--- src/rtl/poly_osc_bank_if.sv ---
// Note/tick control inputs and mixed-audio outputs of the oscillator bank.
interface poly_osc_bank_if #(
    parameter int NUM_VOICES = 4,
    parameter int ACC_WIDTH  = 16,
    parameter int DAC_WIDTH  = 12
) ();
    logic                  i_Note_Valid;
    logic                  i_Note_On;
    logic [6:0]            i_Note_Num;
    logic [ACC_WIDTH-1:0]  i_Phase_Inc;
    logic [1:0]            i_Waveform_Sel;
    logic                  i_Sample_Tick;
    logic [DAC_WIDTH-1:0]  o_Audio;
    logic                  o_Audio_Valid;
    logic [NUM_VOICES-1:0] o_Voices_Active;
    logic                  o_Voice_Steal;
    logic                  o_Tick_Overrun;

    modport master (
        output i_Note_Valid, i_Note_On, i_Note_Num, i_Phase_Inc, i_Waveform_Sel, i_Sample_Tick,
        input  o_Audio, o_Audio_Valid, o_Voices_Active, o_Voice_Steal, o_Tick_Overrun
    );

    modport slave (
        input  i_Note_Valid, i_Note_On, i_Note_Num, i_Phase_Inc, i_Waveform_Sel, i_Sample_Tick,
        output o_Audio, o_Audio_Valid, o_Voices_Active, o_Voice_Steal, o_Tick_Overrun
    );
endinterface

--- src/rtl/poly_osc_bank.sv ---
// Polyphonic oscillator bank: per-voice phase accumulators, note allocation
// with retrigger/steal, and a serial mixer that scans one voice per cycle.
//
// state | meaning
// IDLE  | waiting for a sample tick; ticks are only accepted here
// SCAN  | summing voice scan_idx into the accumulator, one voice per cycle
// OUT   | publishing the averaged mix on o_Audio with a valid pulse
module poly_osc_bank #(
    parameter int NUM_VOICES = 4,
    parameter int ACC_WIDTH  = 16,
    parameter int DAC_WIDTH  = 12
) (
    input  logic           i_Clk,
    input  logic           reset,
    poly_osc_bank_if.slave bus
);
    localparam int IDX_W = $clog2(NUM_VOICES);
    localparam int SUM_W = DAC_WIDTH + IDX_W;

    typedef enum logic [1:0] {IDLE, SCAN, OUT} state_t;

    state_t                 state, state_nxt;
    logic [IDX_W-1:0]       scan_idx;
    logic [SUM_W-1:0]       acc;
    logic [DAC_WIDTH-1:0]   audio;
    logic                   audio_valid;
    logic                   voice_steal;
    logic                   tick_overrun;
    logic [15:0]            lfsr;
    logic [IDX_W-1:0]       steal_ptr;

    logic [NUM_VOICES-1:0]  active;
    logic [6:0]             note  [NUM_VOICES];
    logic [ACC_WIDTH-1:0]   inc   [NUM_VOICES];
    logic [1:0]             wave  [NUM_VOICES];
    logic [ACC_WIDTH-1:0]   phase [NUM_VOICES];

    logic                   tick_acc;
    logic                   tick_drop;
    logic                   match_hit, free_hit;
    logic [IDX_W-1:0]       match_idx, free_idx;
    logic                   load_en, off_en, steal_en;
    logic [IDX_W-1:0]       sel_idx;

    logic [ACC_WIDTH-1:0]   cur_phase;
    logic [DAC_WIDTH-1:0]   saw, tri_raw, noise, sample;

    assign tick_acc  = bus.i_Sample_Tick && (state == IDLE);
    assign tick_drop = bus.i_Sample_Tick && (state != IDLE);

    // Lowest-index active voice holding the note, and lowest-index free voice.
    always_comb begin
        match_hit = 1'b0;
        match_idx = '0;
        free_hit  = 1'b0;
        free_idx  = '0;
        for (int v = NUM_VOICES - 1; v >= 0; v--) begin
            if (active[v] && (note[v] == bus.i_Note_Num)) begin
                match_hit = 1'b1;
                match_idx = IDX_W'(v);
            end
            if (!active[v]) begin
                free_hit = 1'b1;
                free_idx = IDX_W'(v);
            end
        end
    end

    // Decide which voice a note event touches: retrigger, free slot, or steal.
    always_comb begin
        load_en  = 1'b0;
        off_en   = 1'b0;
        steal_en = 1'b0;
        sel_idx  = '0;
        if (bus.i_Note_Valid) begin
            if (bus.i_Note_On) begin
                load_en = 1'b1;
                if (match_hit) begin
                    sel_idx = match_idx;
                end else if (free_hit) begin
                    sel_idx = free_idx;
                end else begin
                    sel_idx  = steal_ptr;
                    steal_en = 1'b1;
                end
            end else if (match_hit) begin
                off_en  = 1'b1;
                sel_idx = match_idx;
            end
        end
    end

    // Voice state; a note load or release on the same edge as a tick wins over the advance.
    always_ff @(posedge i_Clk) begin
        if (reset) begin
            active    <= '0;
            steal_ptr <= '0;
            for (int v = 0; v < NUM_VOICES; v++) begin
                note[v]  <= '0;
                inc[v]   <= '0;
                wave[v]  <= '0;
                phase[v] <= '0;
            end
        end else begin
            for (int v = 0; v < NUM_VOICES; v++) begin
                if (load_en && (sel_idx == IDX_W'(v))) begin
                    active[v] <= 1'b1;
                    note[v]   <= bus.i_Note_Num;
                    inc[v]    <= bus.i_Phase_Inc;
                    wave[v]   <= bus.i_Waveform_Sel;
                    phase[v]  <= '0;
                end else if (off_en && (sel_idx == IDX_W'(v))) begin
                    active[v] <= 1'b0;
                    phase[v]  <= '0;
                end else if (tick_acc && active[v]) begin
                    phase[v] <= phase[v] + inc[v];
                end
            end
            if (steal_en) begin
                steal_ptr <= steal_ptr + 1'b1;
            end
        end
    end

    // Shared noise source, taps 16,14,13,11, stepped once per accepted tick.
    always_ff @(posedge i_Clk) begin
        if (reset) begin
            lfsr <= 16'hACE1;
        end else if (tick_acc) begin
            lfsr <= {lfsr[14:0], lfsr[15] ^ lfsr[13] ^ lfsr[12] ^ lfsr[10]};
        end
    end

    // Waveform of the voice currently under the scan pointer.
    always_comb begin
        cur_phase = phase[scan_idx];
        saw       = DAC_WIDTH'(cur_phase >> (ACC_WIDTH - DAC_WIDTH));
        tri_raw   = DAC_WIDTH'(cur_phase >> (ACC_WIDTH - DAC_WIDTH - 1));
        noise     = DAC_WIDTH'(lfsr >> (16 - DAC_WIDTH));
        sample    = '0;
        if (active[scan_idx]) begin
            case (wave[scan_idx])
                2'b00:   sample = saw;
                2'b01:   sample = cur_phase[ACC_WIDTH-1] ? '0 : '1;
                2'b10:   sample = cur_phase[ACC_WIDTH-1] ? ~tri_raw : tri_raw;
                default: sample = noise;
            endcase
        end
    end

    // Mixer state register.
    always_ff @(posedge i_Clk) begin
        if (reset) begin
            state <= IDLE;
        end else begin
            state <= state_nxt;
        end
    end

    // Mixer next-state.
    always_comb begin
        state_nxt = state;
        case (state)
            IDLE:    if (tick_acc) state_nxt = SCAN;
            SCAN:    if (scan_idx == IDX_W'(NUM_VOICES - 1)) state_nxt = OUT;
            OUT:     state_nxt = IDLE;
            default: state_nxt = IDLE;
        endcase
    end

    // Mixer datapath and one-cycle status pulses.
    always_ff @(posedge i_Clk) begin
        if (reset) begin
            scan_idx     <= '0;
            acc          <= '0;
            audio        <= '0;
            audio_valid  <= 1'b0;
            voice_steal  <= 1'b0;
            tick_overrun <= 1'b0;
        end else begin
            audio_valid  <= 1'b0;
            voice_steal  <= steal_en;
            tick_overrun <= tick_drop;
            case (state)
                IDLE: begin
                    if (tick_acc) begin
                        scan_idx <= '0;
                        acc      <= '0;
                    end
                end
                SCAN: begin
                    acc      <= acc + SUM_W'(sample);
                    scan_idx <= scan_idx + 1'b1;
                end
                OUT: begin
                    audio       <= DAC_WIDTH'(acc >> IDX_W);
                    audio_valid <= 1'b1;
                end
                default: ;
            endcase
        end
    end

    assign bus.o_Audio         = audio;
    assign bus.o_Audio_Valid   = audio_valid;
    assign bus.o_Voices_Active = active;
    assign bus.o_Voice_Steal   = voice_steal;
    assign bus.o_Tick_Overrun  = tick_overrun;
endmodule

--- src/flat_wrapper.sv ---
// flat-port wrapper written by rule: the top's interface ports become plain ports
module poly_osc_bank_flat 
#(
    parameter int NUM_VOICES = 4,
    parameter int ACC_WIDTH  = 16,
    parameter int DAC_WIDTH  = 12
)
  (i_Clk, reset, bus_i_Note_Valid, bus_i_Note_On, bus_i_Note_Num, bus_i_Phase_Inc, bus_i_Waveform_Sel, bus_i_Sample_Tick, bus_o_Audio, bus_o_Audio_Valid, bus_o_Voices_Active, bus_o_Voice_Steal, bus_o_Tick_Overrun);
  poly_osc_bank_if #(.NUM_VOICES(NUM_VOICES), .ACC_WIDTH(ACC_WIDTH), .DAC_WIDTH(DAC_WIDTH)) bus_i ();
  input  logic i_Clk;
  input  logic reset;
  input wire logic [$bits(bus_i.i_Note_Valid)-1:0] bus_i_Note_Valid;
  input wire logic [$bits(bus_i.i_Note_On)-1:0] bus_i_Note_On;
  input wire logic [$bits(bus_i.i_Note_Num)-1:0] bus_i_Note_Num;
  input wire logic [$bits(bus_i.i_Phase_Inc)-1:0] bus_i_Phase_Inc;
  input wire logic [$bits(bus_i.i_Waveform_Sel)-1:0] bus_i_Waveform_Sel;
  input wire logic [$bits(bus_i.i_Sample_Tick)-1:0] bus_i_Sample_Tick;
  output wire logic [$bits(bus_i.o_Audio)-1:0] bus_o_Audio;
  output wire logic [$bits(bus_i.o_Audio_Valid)-1:0] bus_o_Audio_Valid;
  output wire logic [$bits(bus_i.o_Voices_Active)-1:0] bus_o_Voices_Active;
  output wire logic [$bits(bus_i.o_Voice_Steal)-1:0] bus_o_Voice_Steal;
  output wire logic [$bits(bus_i.o_Tick_Overrun)-1:0] bus_o_Tick_Overrun;
  assign bus_i.i_Note_Valid = bus_i_Note_Valid;
  assign bus_i.i_Note_On = bus_i_Note_On;
  assign bus_i.i_Note_Num = bus_i_Note_Num;
  assign bus_i.i_Phase_Inc = bus_i_Phase_Inc;
  assign bus_i.i_Waveform_Sel = bus_i_Waveform_Sel;
  assign bus_i.i_Sample_Tick = bus_i_Sample_Tick;
  assign bus_o_Audio = bus_i.o_Audio;
  assign bus_o_Audio_Valid = bus_i.o_Audio_Valid;
  assign bus_o_Voices_Active = bus_i.o_Voices_Active;
  assign bus_o_Voice_Steal = bus_i.o_Voice_Steal;
  assign bus_o_Tick_Overrun = bus_i.o_Tick_Overrun;
  poly_osc_bank #(.NUM_VOICES(NUM_VOICES), .ACC_WIDTH(ACC_WIDTH), .DAC_WIDTH(DAC_WIDTH)) u_core (.i_Clk(i_Clk), .reset(reset), .bus(bus_i));
endmodule
--- config.mk ---
export PLATFORM = ihp-sg13g2
export DESIGN_NAME = poly_osc_bank_flat
export DESIGN_NICKNAME = d
export VERILOG_FILES = /design/src/rtl/poly_osc_bank_if.sv /design/src/rtl/poly_osc_bank.sv /design/src/flat_wrapper.sv
export SDC_FILE = /design/constraint.sdc
export NUM_CORES = 1
export LEC_CHECK = 0
export ABC_CLOCK_PERIOD_IN_PS = 2300
export BUFFER_PORTS_ARGS = -buffer_cell sg13g2_buf_2
export CAP_MARGIN = 20
export CELL_PAD_IN_SITES_DETAIL_PLACEMENT = 1
export CELL_PAD_IN_SITES_GLOBAL_PLACEMENT = 1
export CORE_ASPECT_RATIO = 2
export CORE_UTILIZATION = 45
export CTS_CLUSTER_DIAMETER = 100
export DETAILED_ROUTE_END_ITERATION = 10
export PLACE_DENSITY = 0.76
export SKIP_LAST_GASP = 1
export SYNTH_ARGS = -nofsm -noshare
export SYNTH_HDL_FRONTEND = slang
export SYNTH_SLANG_ARGS = --single-unit
--- constraint.sdc ---
create_clock -name i_Clk -period 2.3 [get_ports i_Clk]
set_clock_uncertainty 0.05 [all_clocks]
set_input_delay 0.46 -clock i_Clk [delete_from_list [all_inputs] [get_ports i_Clk]]
set_output_delay 0.46 -clock i_Clk [all_outputs]
set_load 0.05 [all_outputs]
--- ihp-sg13g2_excerpts/config.mk ---
# Some lines of ihp-sg13g2/config.mk
# The design's config.mk overrides what is set with ?=.
export DONT_USE_CELLS += \
sg13g2_lgcp_1 \
sg13g2_sighold \
sg13g2_slgcp_1 \
sg13g2_dfrbp_2
export IO_PLACER_V ?= Metal2
export IO_PLACER_H ?= Metal3
export CORE_MARGIN ?= 17.5
export PLACE_DENSITY ?= 0.65
export MIN_ROUTING_LAYER    ?= Metal2
export MAX_ROUTING_LAYER    ?= Metal5
--- ihp-sg13g2_excerpts/tech.lef ---
# Some lines of ihp-sg13g2/lef/sg13g2_tech.lef
LAYER Metal2
  TYPE ROUTING ;
  DIRECTION VERTICAL ;
  PITCH 0.48 ;
  WIDTH 0.20 ;
END Metal2
LAYER Metal3
  TYPE ROUTING ;
  DIRECTION HORIZONTAL ;
  PITCH 0.42 ;
  WIDTH 0.20 ;
END Metal3
LAYER Metal4
  TYPE ROUTING ;
  DIRECTION VERTICAL ;
  PITCH 0.48 ;
  WIDTH 0.20 ;
END Metal4
LAYER Metal5
  TYPE ROUTING ;
  DIRECTION HORIZONTAL ;
  PITCH 0.42 ;
  WIDTH 0.20 ;
END Metal5
# Some lines of ihp-sg13g2/lef/sg13g2_stdcell.lef
SITE CoreSite
  CLASS CORE ;
  SIZE 0.48 BY 3.78 ;
END CoreSite
--- ihp-sg13g2_excerpts/setRC.tcl ---
# Some lines of ihp-sg13g2/setRC.tcl
# Resistance in kohm and capacitance in pF, per um of wire. Final timing uses extracted values instead.
set_layer_rc -layer Metal2 -resistance 2.53519E-03 -capacitance 1.69121E-04
set_layer_rc -layer Metal3 -resistance 1.54329E-03 -capacitance 1.82832E-04
set_layer_rc -layer Metal4 -resistance 6.31424E-04 -capacitance 1.66454E-04
set_layer_rc -layer Metal5 -resistance 6.84051E-04 -capacitance 8.57431E-05
set_wire_rc -signal -resistance 2.07259E-03 -capacitance 1.73072E-04
set_wire_rc -clock -resistance 2.48603E-03 -capacitance 1.44812E-04
--- ihp-sg13g2_excerpts/cells.lib ---
/* Parts of the Liberty data used for synthesis and timing (excerpt, values as in the source). It
   holds, for a selection of cell families, the type with the most instances after synthesis of the
   first run. Some cells of the worst setup path after layout of the first run are included. Some of
   that path's arcs have their delay table, in full. Of an arc's conditions, only those that set its
   delay on the path are kept. The other tables are samples, cut to their first index points.
   Everything else is left out. */
/* ihp-sg13g2/lib/sg13g2_stdcell_typ_1p20V_25C.lib */
library (sg13g2_stdcell_typ_1p20V_25C) {
  delay_model : table_lookup;
  capacitive_load_unit (1,pf);
  leakage_power_unit : "1pW";
  time_unit : "1ns";
  voltage_unit : "1V";
  nom_temperature : 25;
  nom_voltage : 1.2;
  operating_conditions (sg13g2_stdcell_typ_1p20V_25C) {
    process : 1;
    temperature : 25;
    voltage : 1.2;
  }
  lu_table_template (TIMING_DELAY_7x7ds1) {
    variable_1 : input_net_transition;
    variable_2 : total_output_net_capacitance;
  }
  power_lut_template (passive_POWER_7x1ds1) {
    variable_1 : input_transition_time;
  }
  cell (sg13g2_a21oi_2) {
    area : 14.5152;
    pin (Y) {
      direction : "output";
      function : "!((A1*A2)+B1)";
      timing () {
        related_pin : "A2";
        timing_sense : negative_unate;
        timing_type : combinational;
        cell_rise (TIMING_DELAY_7x7ds1) {
          index_1 ("0.0186, 0.0966, 0.174, 0.3294, 0.6408, 1.263, 2.5074");
          index_2 ("0.001, 0.0468, 0.078, 0.1296, 0.216, 0.36, 0.6");
          values ( \
            "0.0509954, 0.185723, 0.276053, 0.425305, 0.674506, 1.09062, 1.78287", \
            "0.0785486, 0.218856, 0.309313, 0.458601, 0.708429, 1.12431, 1.81796", \
            "0.0945351, 0.246691, 0.338073, 0.487466, 0.737381, 1.15398, 1.84574", \
            "0.115043, 0.29586, 0.39299, 0.545452, 0.796008, 1.21197, 1.90491", \
            "0.139365, 0.374467, 0.487033, 0.653668, 0.913164, 1.33236, 2.02566", \
            "0.166534, 0.485578, 0.62723, 0.82579, 1.11708, 1.55978, 2.26214", \
            "0.203125, 0.633946, 0.824522, 1.08217, 1.43557, 1.9471, 2.70491" \
          );
        }
      }
    }
    pin (A1) {
      direction : "input";
      capacitance : 0.00581304;
    }
    pin (A2) {
      direction : "input";
      capacitance : 0.00608028;
    }
    pin (B1) {
      direction : "input";
      capacitance : 0.00564011;
    }
  }
  cell (sg13g2_dfrbpq_1) {
    area : 48.9888;
    cell_leakage_power : 510.516;
    pin (Q) {
      direction : "output";
      function : "IQ";
    }
    pin (CLK) {
      direction : "input";
      capacitance : 0.00276968;
      internal_power () {
        rise_power (passive_POWER_7x1ds1) {
          index_1 ("0.0186, 0.0966");
          values ( \
            "0.0110468, 0.0106605" \
          );
        }
      }
    }
    pin (D) {
      direction : "input";
      capacitance : 0.00141962;
    }
    pin (RESET_B) {
      direction : "input";
      capacitance : 0.00508666;
    }
    ff (IQ,IQN) {
      clear : "RESET_B'";
      clocked_on : "CLK";
      next_state : "D";
    }
  }
  cell (sg13g2_mux2_1) {
    area : 18.144;
    pin (X) {
      direction : "output";
      function : "(!S*A0)+(S*A1)";
      timing () {
        related_pin : "S";
        timing_sense : negative_unate;
        timing_type : combinational;
        when : "(A0 * !A1)";
        cell_fall (TIMING_DELAY_7x7ds1) {
          index_1 ("0.0186, 0.0966, 0.174, 0.3294, 0.6408, 1.263, 2.5074");
          index_2 ("0.001, 0.0234, 0.039, 0.0648, 0.108, 0.18, 0.3");
          values ( \
            "0.138607, 0.204684, 0.240811, 0.299048, 0.395457, 0.555442, 0.821987", \
            "0.171992, 0.237997, 0.274246, 0.332492, 0.428918, 0.58914, 0.855724", \
            "0.193266, 0.259153, 0.295551, 0.353757, 0.450214, 0.610351, 0.876965", \
            "0.223782, 0.289763, 0.326061, 0.384371, 0.480781, 0.640974, 0.90745", \
            "0.268417, 0.334422, 0.370815, 0.429111, 0.525507, 0.685743, 0.952196", \
            "0.330238, 0.396961, 0.433315, 0.491585, 0.588106, 0.748273, 1.01484", \
            "0.412935, 0.481315, 0.517845, 0.576458, 0.672935, 0.833431, 1.0999" \
          );
        }
      }
    }
    pin (A0) {
      direction : "input";
      capacitance : 0.00278055;
    }
    pin (A1) {
      direction : "input";
      capacitance : 0.00288461;
    }
    pin (S) {
      direction : "input";
      capacitance : 0.00505031;
    }
  }
  cell (sg13g2_nand2_1) {
    area : 7.2576;
    cell_leakage_power : 81.2456;
    pin (Y) {
      direction : "output";
      function : "!(A*B)";
    }
    pin (A) {
      direction : "input";
      capacitance : 0.00288593;
    }
    pin (B) {
      direction : "input";
      capacitance : 0.00297812;
    }
  }
  cell (sg13g2_nor2_1) {
    area : 7.2576;
    cell_leakage_power : 82.9235;
    pin (Y) {
      direction : "output";
      function : "!(A+B)";
    }
    pin (A) {
      direction : "input";
      capacitance : 0.00304068;
    }
    pin (B) {
      direction : "input";
      capacitance : 0.00291906;
    }
  }
  cell (sg13g2_nor3_1) {
    area : 9.072;
    pin (Y) {
      direction : "output";
      function : "!(A+B+C)";
      timing () {
        related_pin : "A";
        timing_sense : negative_unate;
        timing_type : combinational;
        cell_rise (TIMING_DELAY_7x7ds1) {
          index_1 ("0.0186, 0.0966, 0.174, 0.3294, 0.6408, 1.263, 2.5074");
          index_2 ("0.001, 0.0234, 0.039, 0.0648, 0.108, 0.18, 0.3");
          values ( \
            "0.0767666, 0.275602, 0.412142, 0.637529, 1.01487, 1.64369, 2.69153", \
            "0.10234, 0.302984, 0.439952, 0.666129, 1.04405, 1.67329, 2.72087", \
            "0.117871, 0.324683, 0.461865, 0.68812, 1.06613, 1.6956, 2.74491", \
            "0.138629, 0.36402, 0.503558, 0.730314, 1.10864, 1.73853, 2.78774", \
            "0.162883, 0.429912, 0.579687, 0.813857, 1.19485, 1.82446, 2.87327", \
            "0.189889, 0.530382, 0.701577, 0.958264, 1.3575, 1.99605, 3.04455", \
            "0.23146, 0.67351, 0.885641, 1.18532, 1.63072, 2.31122, 3.38852" \
          );
        }
      }
    }
    pin (A) {
      direction : "input";
      capacitance : 0.00301098;
    }
    pin (B) {
      direction : "input";
      capacitance : 0.00302226;
    }
    pin (C) {
      direction : "input";
      capacitance : 0.00289876;
    }
  }
}
Use of the excerpt's cells after synthesis of the first run
{"cell_type": "dfrbpq_1", "count": 221, "total_area_um2": 10826.5}
{"cell_type": "nor2_1", "count": 186, "total_area_um2": 1349.9}
{"cell_type": "nand2_1", "count": 185, "total_area_um2": 1342.7}
{"cell_type": "nor3_1", "count": 45, "total_area_um2": 408.2}
{"cell_type": "mux2_1", "count": 13, "total_area_um2": 235.9}
{"cell_type": "a21oi_2", "count": 2, "total_area_um2": 29.0}
{"cell_type": "types not in the excerpt (32)", "count": 986, "total_area_um2": 10302.2}
{"cell_type": "total", "count": 1638, "total_area_um2": 24494.4}

Cell delays on the worst setup path of the routed design of the first run
Extracted parasitics: loads include the wires, and delays are computed at the effective capacitance, not at the whole load.
{"block": "layout_path_start", "kind": "flip-flop to flip-flop", "launch_clock_arrival_ns": 0.2521}
{"cell_type": "dfrbpq_2", "pins": "CLK->Q", "edge_in_out": "rise->rise", "wire_delay_in_ns": 0.0000, "input_transition_ns": 0.0263, "load_pF": 0.0349, "cell_delay_ns": 0.2239, "out_arrival_ns": 0.4760}
{"cell_type": "mux4_1", "pins": "S0->X", "edge_in_out": "rise->fall", "wire_delay_in_ns": 0.0006, "input_transition_ns": 0.0813, "load_pF": 0.0250, "cell_delay_ns": 0.3114, "out_arrival_ns": 0.7880}
{"cell_type": "buf_8", "pins": "A->X", "edge_in_out": "fall->fall", "wire_delay_in_ns": 0.0003, "input_transition_ns": 0.1027, "load_pF": 0.0494, "cell_delay_ns": 0.1188, "out_arrival_ns": 0.9072}
{"cell_type": "nor3_1", "pins": "A->Y", "edge_in_out": "fall->rise", "wire_delay_in_ns": 0.0019, "input_transition_ns": 0.0355, "load_pF": 0.0088, "cell_delay_ns": 0.1512, "out_arrival_ns": 1.0602}
{"cell_type": "a221oi_1", "pins": "B1->Y", "edge_in_out": "rise->fall", "wire_delay_in_ns": 0.0002, "input_transition_ns": 0.1503, "load_pF": 0.0216, "cell_delay_ns": 0.1990, "out_arrival_ns": 1.2594}
{"cell_type": "buf_1", "pins": "A->X", "edge_in_out": "fall->fall", "wire_delay_in_ns": 0.0006, "input_transition_ns": 0.1697, "load_pF": 0.0073, "cell_delay_ns": 0.1207, "out_arrival_ns": 1.3806}
{"cell_type": "and3_1", "pins": "B->X", "edge_in_out": "fall->fall", "wire_delay_in_ns": 0.0001, "input_transition_ns": 0.0363, "load_pF": 0.0077, "cell_delay_ns": 0.0912, "out_arrival_ns": 1.4719}
{"cell_type": "a21oi_2", "pins": "A2->Y", "edge_in_out": "fall->rise", "wire_delay_in_ns": 0.0001, "input_transition_ns": 0.0353, "load_pF": 0.0136, "cell_delay_ns": 0.0944, "out_arrival_ns": 1.5664}
{"cell_type": "nand4_1", "pins": "D->Y", "edge_in_out": "rise->fall", "wire_delay_in_ns": 0.0002, "input_transition_ns": 0.0809, "load_pF": 0.0046, "cell_delay_ns": 0.1328, "out_arrival_ns": 1.6994}
{"cell_type": "a22oi_1", "pins": "B1->Y", "edge_in_out": "fall->rise", "wire_delay_in_ns": 0.0000, "input_transition_ns": 0.0957, "load_pF": 0.0108, "cell_delay_ns": 0.1473, "out_arrival_ns": 1.8467}
{"cell_type": "buf_8", "pins": "A->X", "edge_in_out": "rise->rise", "wire_delay_in_ns": 0.0001, "input_transition_ns": 0.1310, "load_pF": 0.0200, "cell_delay_ns": 0.1122, "out_arrival_ns": 1.9590}
{"cell_type": "buf_1", "pins": "A->X", "edge_in_out": "rise->rise", "wire_delay_in_ns": 0.0004, "input_transition_ns": 0.0285, "load_pF": 0.0083, "cell_delay_ns": 0.0754, "out_arrival_ns": 2.0347}
{"cell_type": "nor3_2", "pins": "A->Y", "edge_in_out": "rise->fall", "wire_delay_in_ns": 0.0001, "input_transition_ns": 0.0428, "load_pF": 0.0070, "cell_delay_ns": 0.0435, "out_arrival_ns": 2.0783}
{"cell_type": "nor3_2", "pins": "A->Y", "edge_in_out": "fall->rise", "wire_delay_in_ns": 0.0001, "input_transition_ns": 0.0698, "load_pF": 0.0109, "cell_delay_ns": 0.1310, "out_arrival_ns": 2.2094}
{"cell_type": "a22oi_1", "pins": "B1->Y", "edge_in_out": "rise->fall", "wire_delay_in_ns": 0.0001, "input_transition_ns": 0.1071, "load_pF": 0.0137, "cell_delay_ns": 0.1277, "out_arrival_ns": 2.3372}
{"cell_type": "o21ai_1", "pins": "A2->Y", "edge_in_out": "fall->rise", "wire_delay_in_ns": 0.0003, "input_transition_ns": 0.1065, "load_pF": 0.0059, "cell_delay_ns": 0.1266, "out_arrival_ns": 2.4640}
{"cell_type": "mux2_1", "pins": "S->X", "edge_in_out": "rise->fall", "wire_delay_in_ns": 0.0000, "input_transition_ns": 0.1021, "load_pF": 0.0037, "cell_delay_ns": 0.1815, "out_arrival_ns": 2.6456}
{"cell_type": "o21ai_1", "pins": "B1->Y", "edge_in_out": "fall->rise", "wire_delay_in_ns": 0.0000, "input_transition_ns": 0.0374, "load_pF": 0.0037, "cell_delay_ns": 0.0419, "out_arrival_ns": 2.6875}
{"block": "layout_capture", "arrival_time_ns": 2.6876, "required_ns": 2.3620, "path_slack_ns": -0.3256}

==> run metrics, run 1 <==
Worst-Skew Late Latency=0.26 ns; initial antenna violation count=0; Root Driver=buf_16; Gate Count Post-Synth=1,638; pwr/cell area=308 mW/mm²; grt ovf=0; Most used DFF post-synth=dfrbpq_1; # diodes=0; logic gate share of total power=5.6%; TritonCTS Buffers=33; first-pass GRT wire length=87,700 µm; largest net degree at the start of global routing=9; Port-buffer cells=48; synthesis-to-layout area growth=20.6%; Internal=approximately 7.6 mW; H-tree depth=2; library cells used by synthesis=38; drt pass-1 iters=4; Rows=86; Critical Path Sink Type=flip-flop; most frequent cells in the layout=221 x tiehi, 208 x dfrbpq_1, 191 x buf_1, 183 x nor2_1, 181 x nand2_1; Final HPWL DP=47,100 µm; Clock power frac=approximately 36%; share of power burned in registers=58.3%; Tmin final=between 2 and 3 ns; P_sw=between 1.5 and 2 mW; final setup vio count=8; share of cells above drive strength 1=10.5%; critical-path maximum fanout=7; RSZ-0062 raised after global routing=yes; Inst Count DP=about 2,000; outcome=finished with violations; FMAX=0.381 GHz; Final #Nets=between 2,000 and 2,500; Die Ht=365 µm; crit path DAT=2.69 ns; Die W=roughly 200 µm; MaxCap Viol Count=0; DRC Markers=0; leak pwr=1440 nW; Worst-Margin Slew=approximately 0.43 ns; final period utilization=114%; Tapcells=0; class of the worst hold path=reg2reg; Max Root-Sink Buffers=3; Hold Violations, Final=0; clock slew at reported path FFs=around 0.03 ns; post-synthesis register bit count=221; via count=12,500; Net Sw Frac=16.7%; vias per cell=6.05; initial DRC count=804; hold buffers post-CTS=0; startpoint types=flip-flop; All-Layer GR Usage=10.6%; max-fanout violation count=0; core area=0.0535 mm²; Synth Cell Area=approximately 0.024 mm²; Slew Viols, Final=0; setup ws final=-0.326 ns; YS warnings=1; overall routed net length=a little under 60,000 µm; CTS tree=done; Tot Pwr=9.10 mW; WS Path Type=reg2reg; most common cell after layout, fill and taps aside=tiehi; peak supply drop=11.0 mV; Avg Cell Area, Syn=15.0 µm²; Initial Util=45.8%; Clock Sinks=around 220; violations in the final reports=negative setup slack; sequential fraction of the synthesis area=between 40% and 50%; WL/cell=approximately 29 µm; Ports=49; routability cong.=0.485; vias in the first global route=12,000; remaining antenna violation count=0; die footprint=0.0730 mm²; worst path required time=roughly 2.4 ns; Max transition margin=between 80% and 90%; final std cells w/o fill=2,062
[power by group through the flow]
stage          clock network (mW)  logic [mW]  registers, mW
2_1_floorplan                   0       0.319           5.33
3_3_place_gp                    0       0.466           5.35
3_5_place_dp                    0       0.477           5.35
4_1_cts                      3.32       0.489           5.31
5_1_grt                      3.45       0.560           5.31
6_report                     3.28       0.510           5.31
[stage by stage]
stage	cell area (µm²)	hold WS, ns	utilization (%)	setup TNS, ns	worst slack, ns
finish	29500	0.246	55.2	-1.72	-0.326
CTS	29000	0.248	54.3	-0.965	-0.204
global route	29500	0.262	55.2	-3.28	-0.485
detailed placement	27300	0.241	51.0	-7.13	-0.317
global placement	27300	0.235	51.0	-1.62	-0.216
floorplan	26100	0.223	-	0	0.0253
[worst max-delay path: stages (launching register included)]
cell and delay (ns):
dfrbpq_2 0.22, mux4_1 0.31, buf_8 0.12, nor3_1 0.15
a221oi_1 0.20, buf_1 0.12, and3_1 0.09, a21oi_2 0.09
nand4_1 0.13, a22oi_1 0.15, buf_8 0.11, buf_1 0.08
nor3_2 0.04, nor3_2 0.13, a22oi_1 0.13, o21ai_1 0.13
mux2_1 0.18, o21ai_1 0.04
[area by class of cell]
type	count	area, µm²
Multi-Input combinational cell	1147	12100
Timing Repair Buffer	309	2790
Inverter	130	708
Clock buffer	34	1520
Sequential cell	221	10900
Tie cell	221	1600
Fill cell	3687	24000
[path summary, 6_finish.rpt]
check / start / end / slack (ns) / cells past startpoint
max: flip-flop / u_core.acc[13]$_SDFFE_PP0P_ / -0.33 / 17
min: u_core.lfsr[9]$_SDFFE_PP0P_ / u_core.lfsr[9]$_SDFFE_PP0P_ / 0.25 / 2
max reg2reg: flip-flop / u_core.acc[13]$_SDFFE_PP0P_ / -0.33 / 17
min reg2reg: u_core.lfsr[9]$_SDFFE_PP0P_ / u_core.lfsr[9]$_SDFFE_PP0P_ / 0.25 / 2
[kinds of logic (layout without fill, tap and decap cells)]
logic type / Yosys count / in the layout / share of synthesized area, %
AO/OA/AOI/OAI: 349 / 349 / 14.7
XOR/XNOR: 145 / 145 / 8.59
buffers and inverters: 269 / 473 / 7.73
flip-flops: 221 / 221 / 44.2
multiplexers: 29 / 29 / 3.45
other: 1 / 221 / 0.0296
AND/OR/NAND/NOR: 624 / 624 / 21.3
[cell usage after synthesis, types with 16 or more instances]
cell | number | area [µm²]
nor2_1 | 186 | 1350
nand2_1 | 185 | 1340
a21oi_1 | 105 | 953
xnor2_1 | 108 | 1570
nand2b_1 | 20 | 181
and2_1 | 31 | 281
nand3_1 | 31 | 281
o21ai_1 | 94 | 853
a21o_1 | 22 | 279
a221oi_1 | 29 | 421
or2_1 | 39 | 354
a22oi_1 | 96 | 1040
nor3_1 | 45 | 408
xor2_1 | 37 | 537
mux4_1 | 16 | 610
inv_1 | 130 | 708
dfrbpq_1 | 221 | 10800
buf_1 | 119 | 864
[state kept, by name, summed over array words and instances (netlist names), named ones only]
name and flops:
u_core.bus.o_Voice_Steal 1, u_core.bus.o_Audio 12, u_core.wave 8, u_core.state 2, u_core.lfsr 16, u_core.bus.o_Audio_Valid 1, u_core.steal_ptr 2, u_core.inc 64
u_core.bus.o_Voices_Active 4, u_core.bus.o_Tick_Overrun 1, u_core.scan_idx 2, u_core.phase 64, u_core.note 28, u_core.acc 14
[routing by layer]
metal   vias up  GRT usage (%)  routed length (µm)
Metal2     5771           31.9               37200
Metal5        -              0                   0
Metal1     6310              -                   -
Metal4        0           1.21                4170
Metal3      387           11.2               17900
[what timing repair did]
item	4_1_cts	5_1_grt
setup buffers	17	28
pin swaps	22	58
setup endpoints to repair	11	29
resized for setup	21	55
Note: power is estimated with default switching activity, not from simulation.
==> inputs of run 2 (changes only) <==
--- a/config.mk
+++ b/config.mk
@@ -8,13 +8,11 @@
 export ABC_CLOCK_PERIOD_IN_PS = 2300
 export BUFFER_PORTS_ARGS = -buffer_cell sg13g2_buf_2
 export CAP_MARGIN = 20
-export CELL_PAD_IN_SITES_DETAIL_PLACEMENT = 1
-export CELL_PAD_IN_SITES_GLOBAL_PLACEMENT = 1
 export CORE_ASPECT_RATIO = 2
-export CORE_UTILIZATION = 45
+export CORE_UTILIZATION = 50
 export CTS_CLUSTER_DIAMETER = 100
 export DETAILED_ROUTE_END_ITERATION = 10
-export PLACE_DENSITY = 0.76
+export PLACE_DENSITY = 0.69
 export SKIP_LAST_GASP = 1
 export SYNTH_ARGS = -nofsm -noshare
 export SYNTH_HDL_FRONTEND = slang
==> run 2 against run 1 <==
Against the previous run:
- the flow still finishes with violations (negative setup slack)
- clock power about the same
- fmax up 4.2%
- worst hold slack worse by 0.0063 ns
- sequential power about the same
- first-iteration DRC count up 29%
- register-to-register slack better by 0.11 ns
- cell count about the same
- critical path depth down 1
- critical path type unchanged
- critical endpoint unchanged
- largest power group unchanged
==> run metrics, run 2 (same netlist as run 1, synthesis figures left out) <==
Max transition margin=83.8% (+1.1 points); outcome=finished with violations; vias per cell=6.05 (about the same); Tmin final=2.52 ns (-0.107 ns); Hold Path Depth=2 (unchanged); initial antenna violation count=0 (unchanged); largest net degree at the start of global routing=9 (unchanged); core area=0.0484 mm² (-9.7%); Clock Sinks=221 (unchanged); worst path required time=2.36 ns (about the same); Port-buffer cells=48 (unchanged); Max Root-Sink Buffers=3 (unchanged); first-pass GRT wire length=79,100 µm (-9.8%); Worst Hold Launch=u_core.lfsr[3]$_SDFFE_PP0P_; clock slew at reported path FFs=0.03 ns (about the same); Die W=192 µm (-4.2%); Crit path largest cell delay=0.30 ns (about the same); TritonCTS Buffers=33 (unchanged); R2R depth=16 (-1); Seq. cell area=0.0108 mm² (about the same); Multi-input gate area=0.0120 mm² (-0.50%); remaining antenna violation count=0 (unchanged); Slew Viols, Final=0 (unchanged); WS Path Type=reg2reg; All-Layer GR Usage=10.4% (-0.19 points); initial DRC count=1,037 (+29%); die footprint=0.0667 mm² (-8.7%); DRC Markers=0 (unchanged); WL/cell=25.9 µm (-10%); hold buffers post-CTS=0 (unchanged); Critical path buffers and inverters=3 (-1); max-fanout violation count=0 (unchanged); Tot Pwr=9.04 mW (-0.64%); final period utilization=110% (-4.6 points); worst hold slack=0.240 ns (-0.00634 ns); H-tree depth=2 (unchanged); CP max stage cell=mux4_1; Final #Nets=2,091 (-0.096%); Ports=49 (unchanged); peak supply drop=7.50 mV (-32%); pwr/cell area=308 mW/mm² (about the same); Hold Path Sink=u_core.lfsr[4]$_SDFFE_PP0P_; R2R Setup Slk=-0.22 ns (+0.11 ns); MaxCap Viol Count=0 (unchanged); Worst-Skew Late Latency=0.25 ns (about the same); CTS tree=done; Rows=82 (-4.7%); Initial Util=50.7% (+4.9 points); synthesis-to-layout area growth=19.9%; share of cells above drive strength 1=9.42% (-1.1 points); Hold Violations, Final=0 (unchanged); # fillers=2,604 (-29%); final setup vio count=8 (unchanged); crit path DAT=2.58 ns (-0.11 ns); RSZ-0062 raised after global routing=yes; Largest regs=u_core.inc (64), u_core.phase (64), u_core.note (28); overall routed net length=53,400 µm (-10%); via count=12,500 (-0.040%); class of the worst hold path=reg2reg; critical-path maximum fanout=8 (+1); # diodes=0 (unchanged); setup ws final=-0.219 ns (+0.107 ns); Worst-Margin Slew=0.407 ns (-0.0272 ns); FMAX=0.397 GHz (+4.2%); worst-path cell chain=mux4_1 > buf_1 > nor2b_2 > buf_2 > a21o_1 > a221oi_1 > nand2_1 > nand3_1 > o21ai_1 > buf_1 > o21ai_1 > nand4_1 > a22oi_1 > o21ai_1 > mux2_1 > o21ai_1; violations in the final reports=negative setup slack; Final HPWL DP=42,700 µm (-9.4%); cell mode on critical path=o21ai_1; most frequent cells in the layout=221 x tiehi, 211 x dfrbpq_1, 195 x buf_1, 185 x nor2_1, 184 x nand2_1; Die Ht=348 µm (-4.6%); Tapcells=0 (unchanged); vias in the first global route=11,300 (-5.6%); most common cell after layout, fill and taps aside=tiehi; drt pass-1 iters=5 (+1); Reg-to-Reg End=u_core.acc[13]$_SDFFE_PP0P_; routability cong.=0.507 (+4.5%); Critical Path Sink Type=flip-flop; grt ovf=0 (unchanged); Root Driver=buf_16; startpoint types=flip-flop; crit-path leading delay family=compound AO/OA/AOI/OAI gates; leak pwr=1320 nW (-7.8%)
run 2: cell types whose count changed in the layout (fill, tap and decap cells not counted), moves of 3 or more:
cell,change
buf_8,-6
buf_1,+4
nor3_1,+4
nor3_2,-4
a21oi_1,+3
a21oi_2,-3
buf_2,-3
buf_4,+3
dfrbpq_1,+3
dfrbpq_2,-3
nand2_1,+3
nand2_2,-3
run 2: layer usage:
metal | vias to the layer above | wire (µm) | track usage [%]
Metal5 | - | 0 | 0
Metal4 | 0 | 6140 | 1.61
Metal3 | 608 | 16500 | 11.3
Metal2 | 5550 | 30700 | 30.7
Metal1 | 6305 | - | -
run 2: how the worst max path moves through the flow:
stage                    from                          end  slack, ns  cells past startpoint
finish              flip-flop  u_core.acc[13]$_SDFFE_PP0P_      -0.22                     16
global placement    flip-flop  u_core.acc[11]$_SDFFE_PP0P_      -0.05                     14
detailed placement  flip-flop  u_core.acc[13]$_SDFFE_PP0P_      -0.16                     14
floorplan           flip-flop  u_core.acc[13]$_SDFFE_PP0P_       0.03                     17
global route        flip-flop  u_core.acc[13]$_SDFFE_PP0P_      -0.37                     17
CTS                 flip-flop  u_core.acc[13]$_SDFFE_PP0P_      -0.10                     15
run 2: what timing repair did:
| action | CTS | global route |
|---|---|---|
| pin swaps | 12 | 37 |
| setup buffers | 15 | 29 |
| gates resized for setup | 8 | 36 |
| endpoints found under the setup margin | 7 | 22 |
run 2: cell type report:
class / count / area share, %
sequential: 221 / 36.9
timing repair buffer: 307 / 9.17
clock buffer: 34 / 5.18
tie: 221 / 5.46
inverter: 130 / 2.41
multi-input combinational: 1147 / 40.9
run 2: power breakdown:
group / switching (mW) / internal [mW]
Combinational: 0.295 / 0.187
Sequential: 0.0406 / 5.27
Clock: 1.14 / 2.12
Total: 1.47 / 7.57
run 2: worst min-delay path: stages (launching register included):
cell      delay [ns]
dfrbpq_1        0.17
nand2_1         0.03
a21oi_1         0.05
run 2: metrics by stage:
| step | area [µm²] | TNS [ns] | instances | worst slack, ns | util (%) |
|---|---|---|---|---|---|
| 6_report | 29400 | -1.11 | 2060 | -0.219 | 60.7 |
| 5_1_grt | 29400 | -2.71 | 2060 | -0.367 | 60.7 |
| 4_1_cts | 28900 | -0.286 | 2031 | -0.102 | 59.8 |
| 3_5_place_dp | 27300 | -0.479 | 1982 | -0.163 | 56.4 |
| 3_3_place_gp | 27300 | -0.0998 | 1982 | -0.0496 | 56.4 |
| 2_1_floorplan | 26100 | 0 | 1858 | 0.0253 | - |
==> inputs of run 3 (changes only) <==
--- a/config.mk
+++ b/config.mk
@@ -8,11 +8,13 @@
 export ABC_CLOCK_PERIOD_IN_PS = 2300
 export BUFFER_PORTS_ARGS = -buffer_cell sg13g2_buf_2
 export CAP_MARGIN = 20
-export CORE_ASPECT_RATIO = 2
+export CORE_ASPECT_RATIO = 0.5
 export CORE_UTILIZATION = 50
 export CTS_CLUSTER_DIAMETER = 100
 export DETAILED_ROUTE_END_ITERATION = 10
+export GPL_ROUTABILITY_DRIVEN = 0
 export PLACE_DENSITY = 0.69
+export SETUP_SLACK_MARGIN = 0.05
 export SKIP_LAST_GASP = 1
 export SYNTH_ARGS = -nofsm -noshare
 export SYNTH_HDL_FRONTEND = slang
==> run 3 against run 2 <==
Against the previous run:
- the flow still finishes with violations (negative setup slack)
- first-iteration DRC count shrank 35%
- wire length shrank 6.5%
- non-clock buffer count grew 17
- setup slack gained 0.016 ns
- via count shrank 4.5%
- fmax grew 0.64%
- core utilization grew 0.31 points
- critical path depth grew 7
- power grew 0.18%
- critical path type unchanged
==> run metrics, run 3 (same netlist as run 1, synthesis figures left out) <==
outcome=finished with violations; violations in the final reports=negative setup slack; Max transition margin=83.6% (-0.17 points); Ports=49 (unchanged); Rows=41 (-50%); Clock Sinks=221 (unchanged); max-fanout violation count=0 (unchanged); startpoint types=flip-flop; Slew Viols, Final=0 (unchanged); Max Root-Sink Buffers=3 (unchanged); overall routed net length=49,900 µm (-6.5%); DRC Markers=0 (unchanged); vias per cell=5.73 (-5.2%); class of the worst hold path=reg2reg; WS Path Type=reg2reg; Tot Pwr=9.06 mW (+0.18%); Die W=348 µm (+82%); Hold Violations, Final=0 (unchanged); peak supply drop=12.5 mV (+67%); Initial Util=50.6% (-0.078 points); setup ws final=-0.203 ns (+0.0161 ns); Root Driver=buf_16; # fillers=2,535 (-2.6%); share of cells above drive strength 1=10.3% (+0.89 points); Critical path buffers and inverters=15 (+12); final period utilization=109% (-0.70 points); Critical Path Sink Type=flip-flop; worst path required time=2.38 ns (+0.02 ns); Worst-Margin Slew=0.411 ns (+0.00423 ns); Worst Hold Launch=u_core.bus.o_Audio[1]$_SDFFE_PP0P_; first-pass GRT wire length=76,500 µm (-3.3%); drt pass-1 iters=5 (unchanged); clock slew at reported path FFs=0.03 ns (about the same); R2R Setup Slk=-0.20 ns (+0.02 ns); critical-path maximum fanout=8 (unchanged); Largest regs=u_core.inc (64), u_core.phase (64), u_core.note (28); worst-path cell chain=mux4_1 > buf_1 > nor2b_2 > buf_4 > a21o_1 > a221oi_1 > buf_2 > buf_1 > buf_1 > buf_1 > buf_1 > buf_1 > buf_1 > buf_1 > buf_1 > buf_1 > buf_1 > buf_1 > buf_1 > xnor2_1 > a21oi_1 > o21ai_1 > o21ai_1; CP max stage cell=mux4_1; initial DRC count=677 (-35%); cell mode on critical path=buf_1; crit-path leading delay family=buffers and inverters; MaxCap Viol Count=0 (unchanged); RSZ-0062 raised after global routing=yes; Hold Path Sink=u_core.bus.o_Audio[1]$_SDFFE_PP0P_; grt ovf=0 (unchanged); Final HPWL DP=38,200 µm (-10%); H-tree depth=2 (unchanged); synthesis-to-layout area growth=20.7%; leak pwr=1330 nW (+0.19%); WL/cell=24.0 µm (-7.2%); initial antenna violation count=0 (unchanged); Final #Nets=2,108 (+0.81%); hold buffers post-CTS=0 (unchanged); core area=0.0484 mm² (+0.15%); Reg-to-Reg End=u_core.acc[2]$_SDFFE_PP0P_; crit path DAT=2.59 ns (about the same); vias in the first global route=11,700 (+3.8%); most common cell after layout, fill and taps aside=tiehi; TritonCTS Buffers=33 (unchanged); Worst-Skew Late Latency=0.26 ns (about the same); Die Ht=192 µm (-45%); Crit path largest cell delay=0.31 ns (about the same); via count=11,900 (-4.5%); largest net degree at the start of global routing=9 (unchanged); Port-buffer cells=48 (unchanged); R2R depth=23 (+7); FMAX=0.400 GHz (+0.64%); Tapcells=0 (unchanged); Setup TNS Final=-0.912 ns (+0.199 ns); CTS tree=done; # diodes=0 (unchanged); remaining antenna violation count=0 (unchanged); dpl ws=-0.249 ns (-0.0866 ns); Tmin final=2.50 ns (-0.0161 ns); Hold Path Depth=2 (unchanged); final setup vio count=7 (-1); pwr/cell area=306 mW/mm² (-0.49%); All-Layer GR Usage=9.52% (-0.85 points); die footprint=0.0667 mm² (unchanged); most frequent cells in the layout=221 x tiehi, 213 x buf_1, 206 x dfrbpq_1, 183 x nand2_1, 182 x nor2_1
-- run 3: worst max-delay path by stage --
| stage | endpoint | startpoint | slack [ns] | cells after the start |
|---|---|---|---|---|
| 2_1_floorplan | u_core.acc[13]$_SDFFE_PP0P_ | flip-flop | 0.03 | 17 |
| 3_3_place_gp | u_core.acc[13]$_SDFFE_PP0P_ | flip-flop | -0.14 | 13 |
| 3_5_place_dp | u_core.acc[13]$_SDFFE_PP0P_ | flip-flop | -0.25 | 13 |
| 4_1_cts | u_core.acc[12]$_SDFFE_PP0P_ | flip-flop | -0.11 | 15 |
| 5_1_grt | u_core.acc[12]$_SDFFE_PP0P_ | flip-flop | -0.39 | 14 |
| 6_report | u_core.acc[2]$_SDFFE_PP0P_ | flip-flop | -0.20 | 23 |
-- run 3: stage by stage --
| stage | cell area, µm² | hold WS [ns] | instances | utilization, % |
|---|---|---|---|---|
| final | 29600 | 0.244 | 2077 | 61.1 |
| after global routing | 29600 | 0.264 | 2077 | 61.1 |
| after floorplan | 26100 | 0.223 | 1858 | - |
| after CTS | 29100 | 0.248 | 2049 | 60.1 |
| after global placement | 27200 | 0.234 | 1983 | 56.1 |
| after detailed placement | 27200 | 0.241 | 1983 | 56.1 |
-- run 3: cell type report --
class                      count  area [µm²]  share of cell area, %
clock buffer                  34        1520                   5.14
sequential                   221       10900                   36.7
multi-input combinational   1147       12100                   40.9
timing repair buffer         324        2790                   9.44
inverter                     130         708                   2.39
tie                          221        1600                   5.42
-- run 3: power breakdown --
part	switching, mW	internal [mW]
Sequential	0.0359	5.27
Combinational	0.288	0.191
Clock	1.16	2.12
-- run 3: worst register-to-register path: cells and delay by family (launching register included) --
kind	cells	stage delay (ns)
buf+inv	15	1.11
compound gates	5	0.48
mux	1	0.31
flops	1	0.22
xor+xnor	1	0.11
simple gates	1	0.10
-- run 3: what timing repair did --
item                                    in CTS  in global routing
gates resized for setup                     27                 53
pin swaps                                   34                 54
setup buffers                               33                 30
hold endpoints to repair                     0                  0
endpoints found under the setup margin      19                 30
-- run 3: layer usage --
layer / global-route usage, % / routed length (µm) / vias up
Metal4: 0.0195 / 1830 / 2
Metal3: 16.4 / 23200 / 303
Metal5: 0 / 34 / -
Metal2: 22.2 / 24800 / 5269
Metal1: - / - / 6334
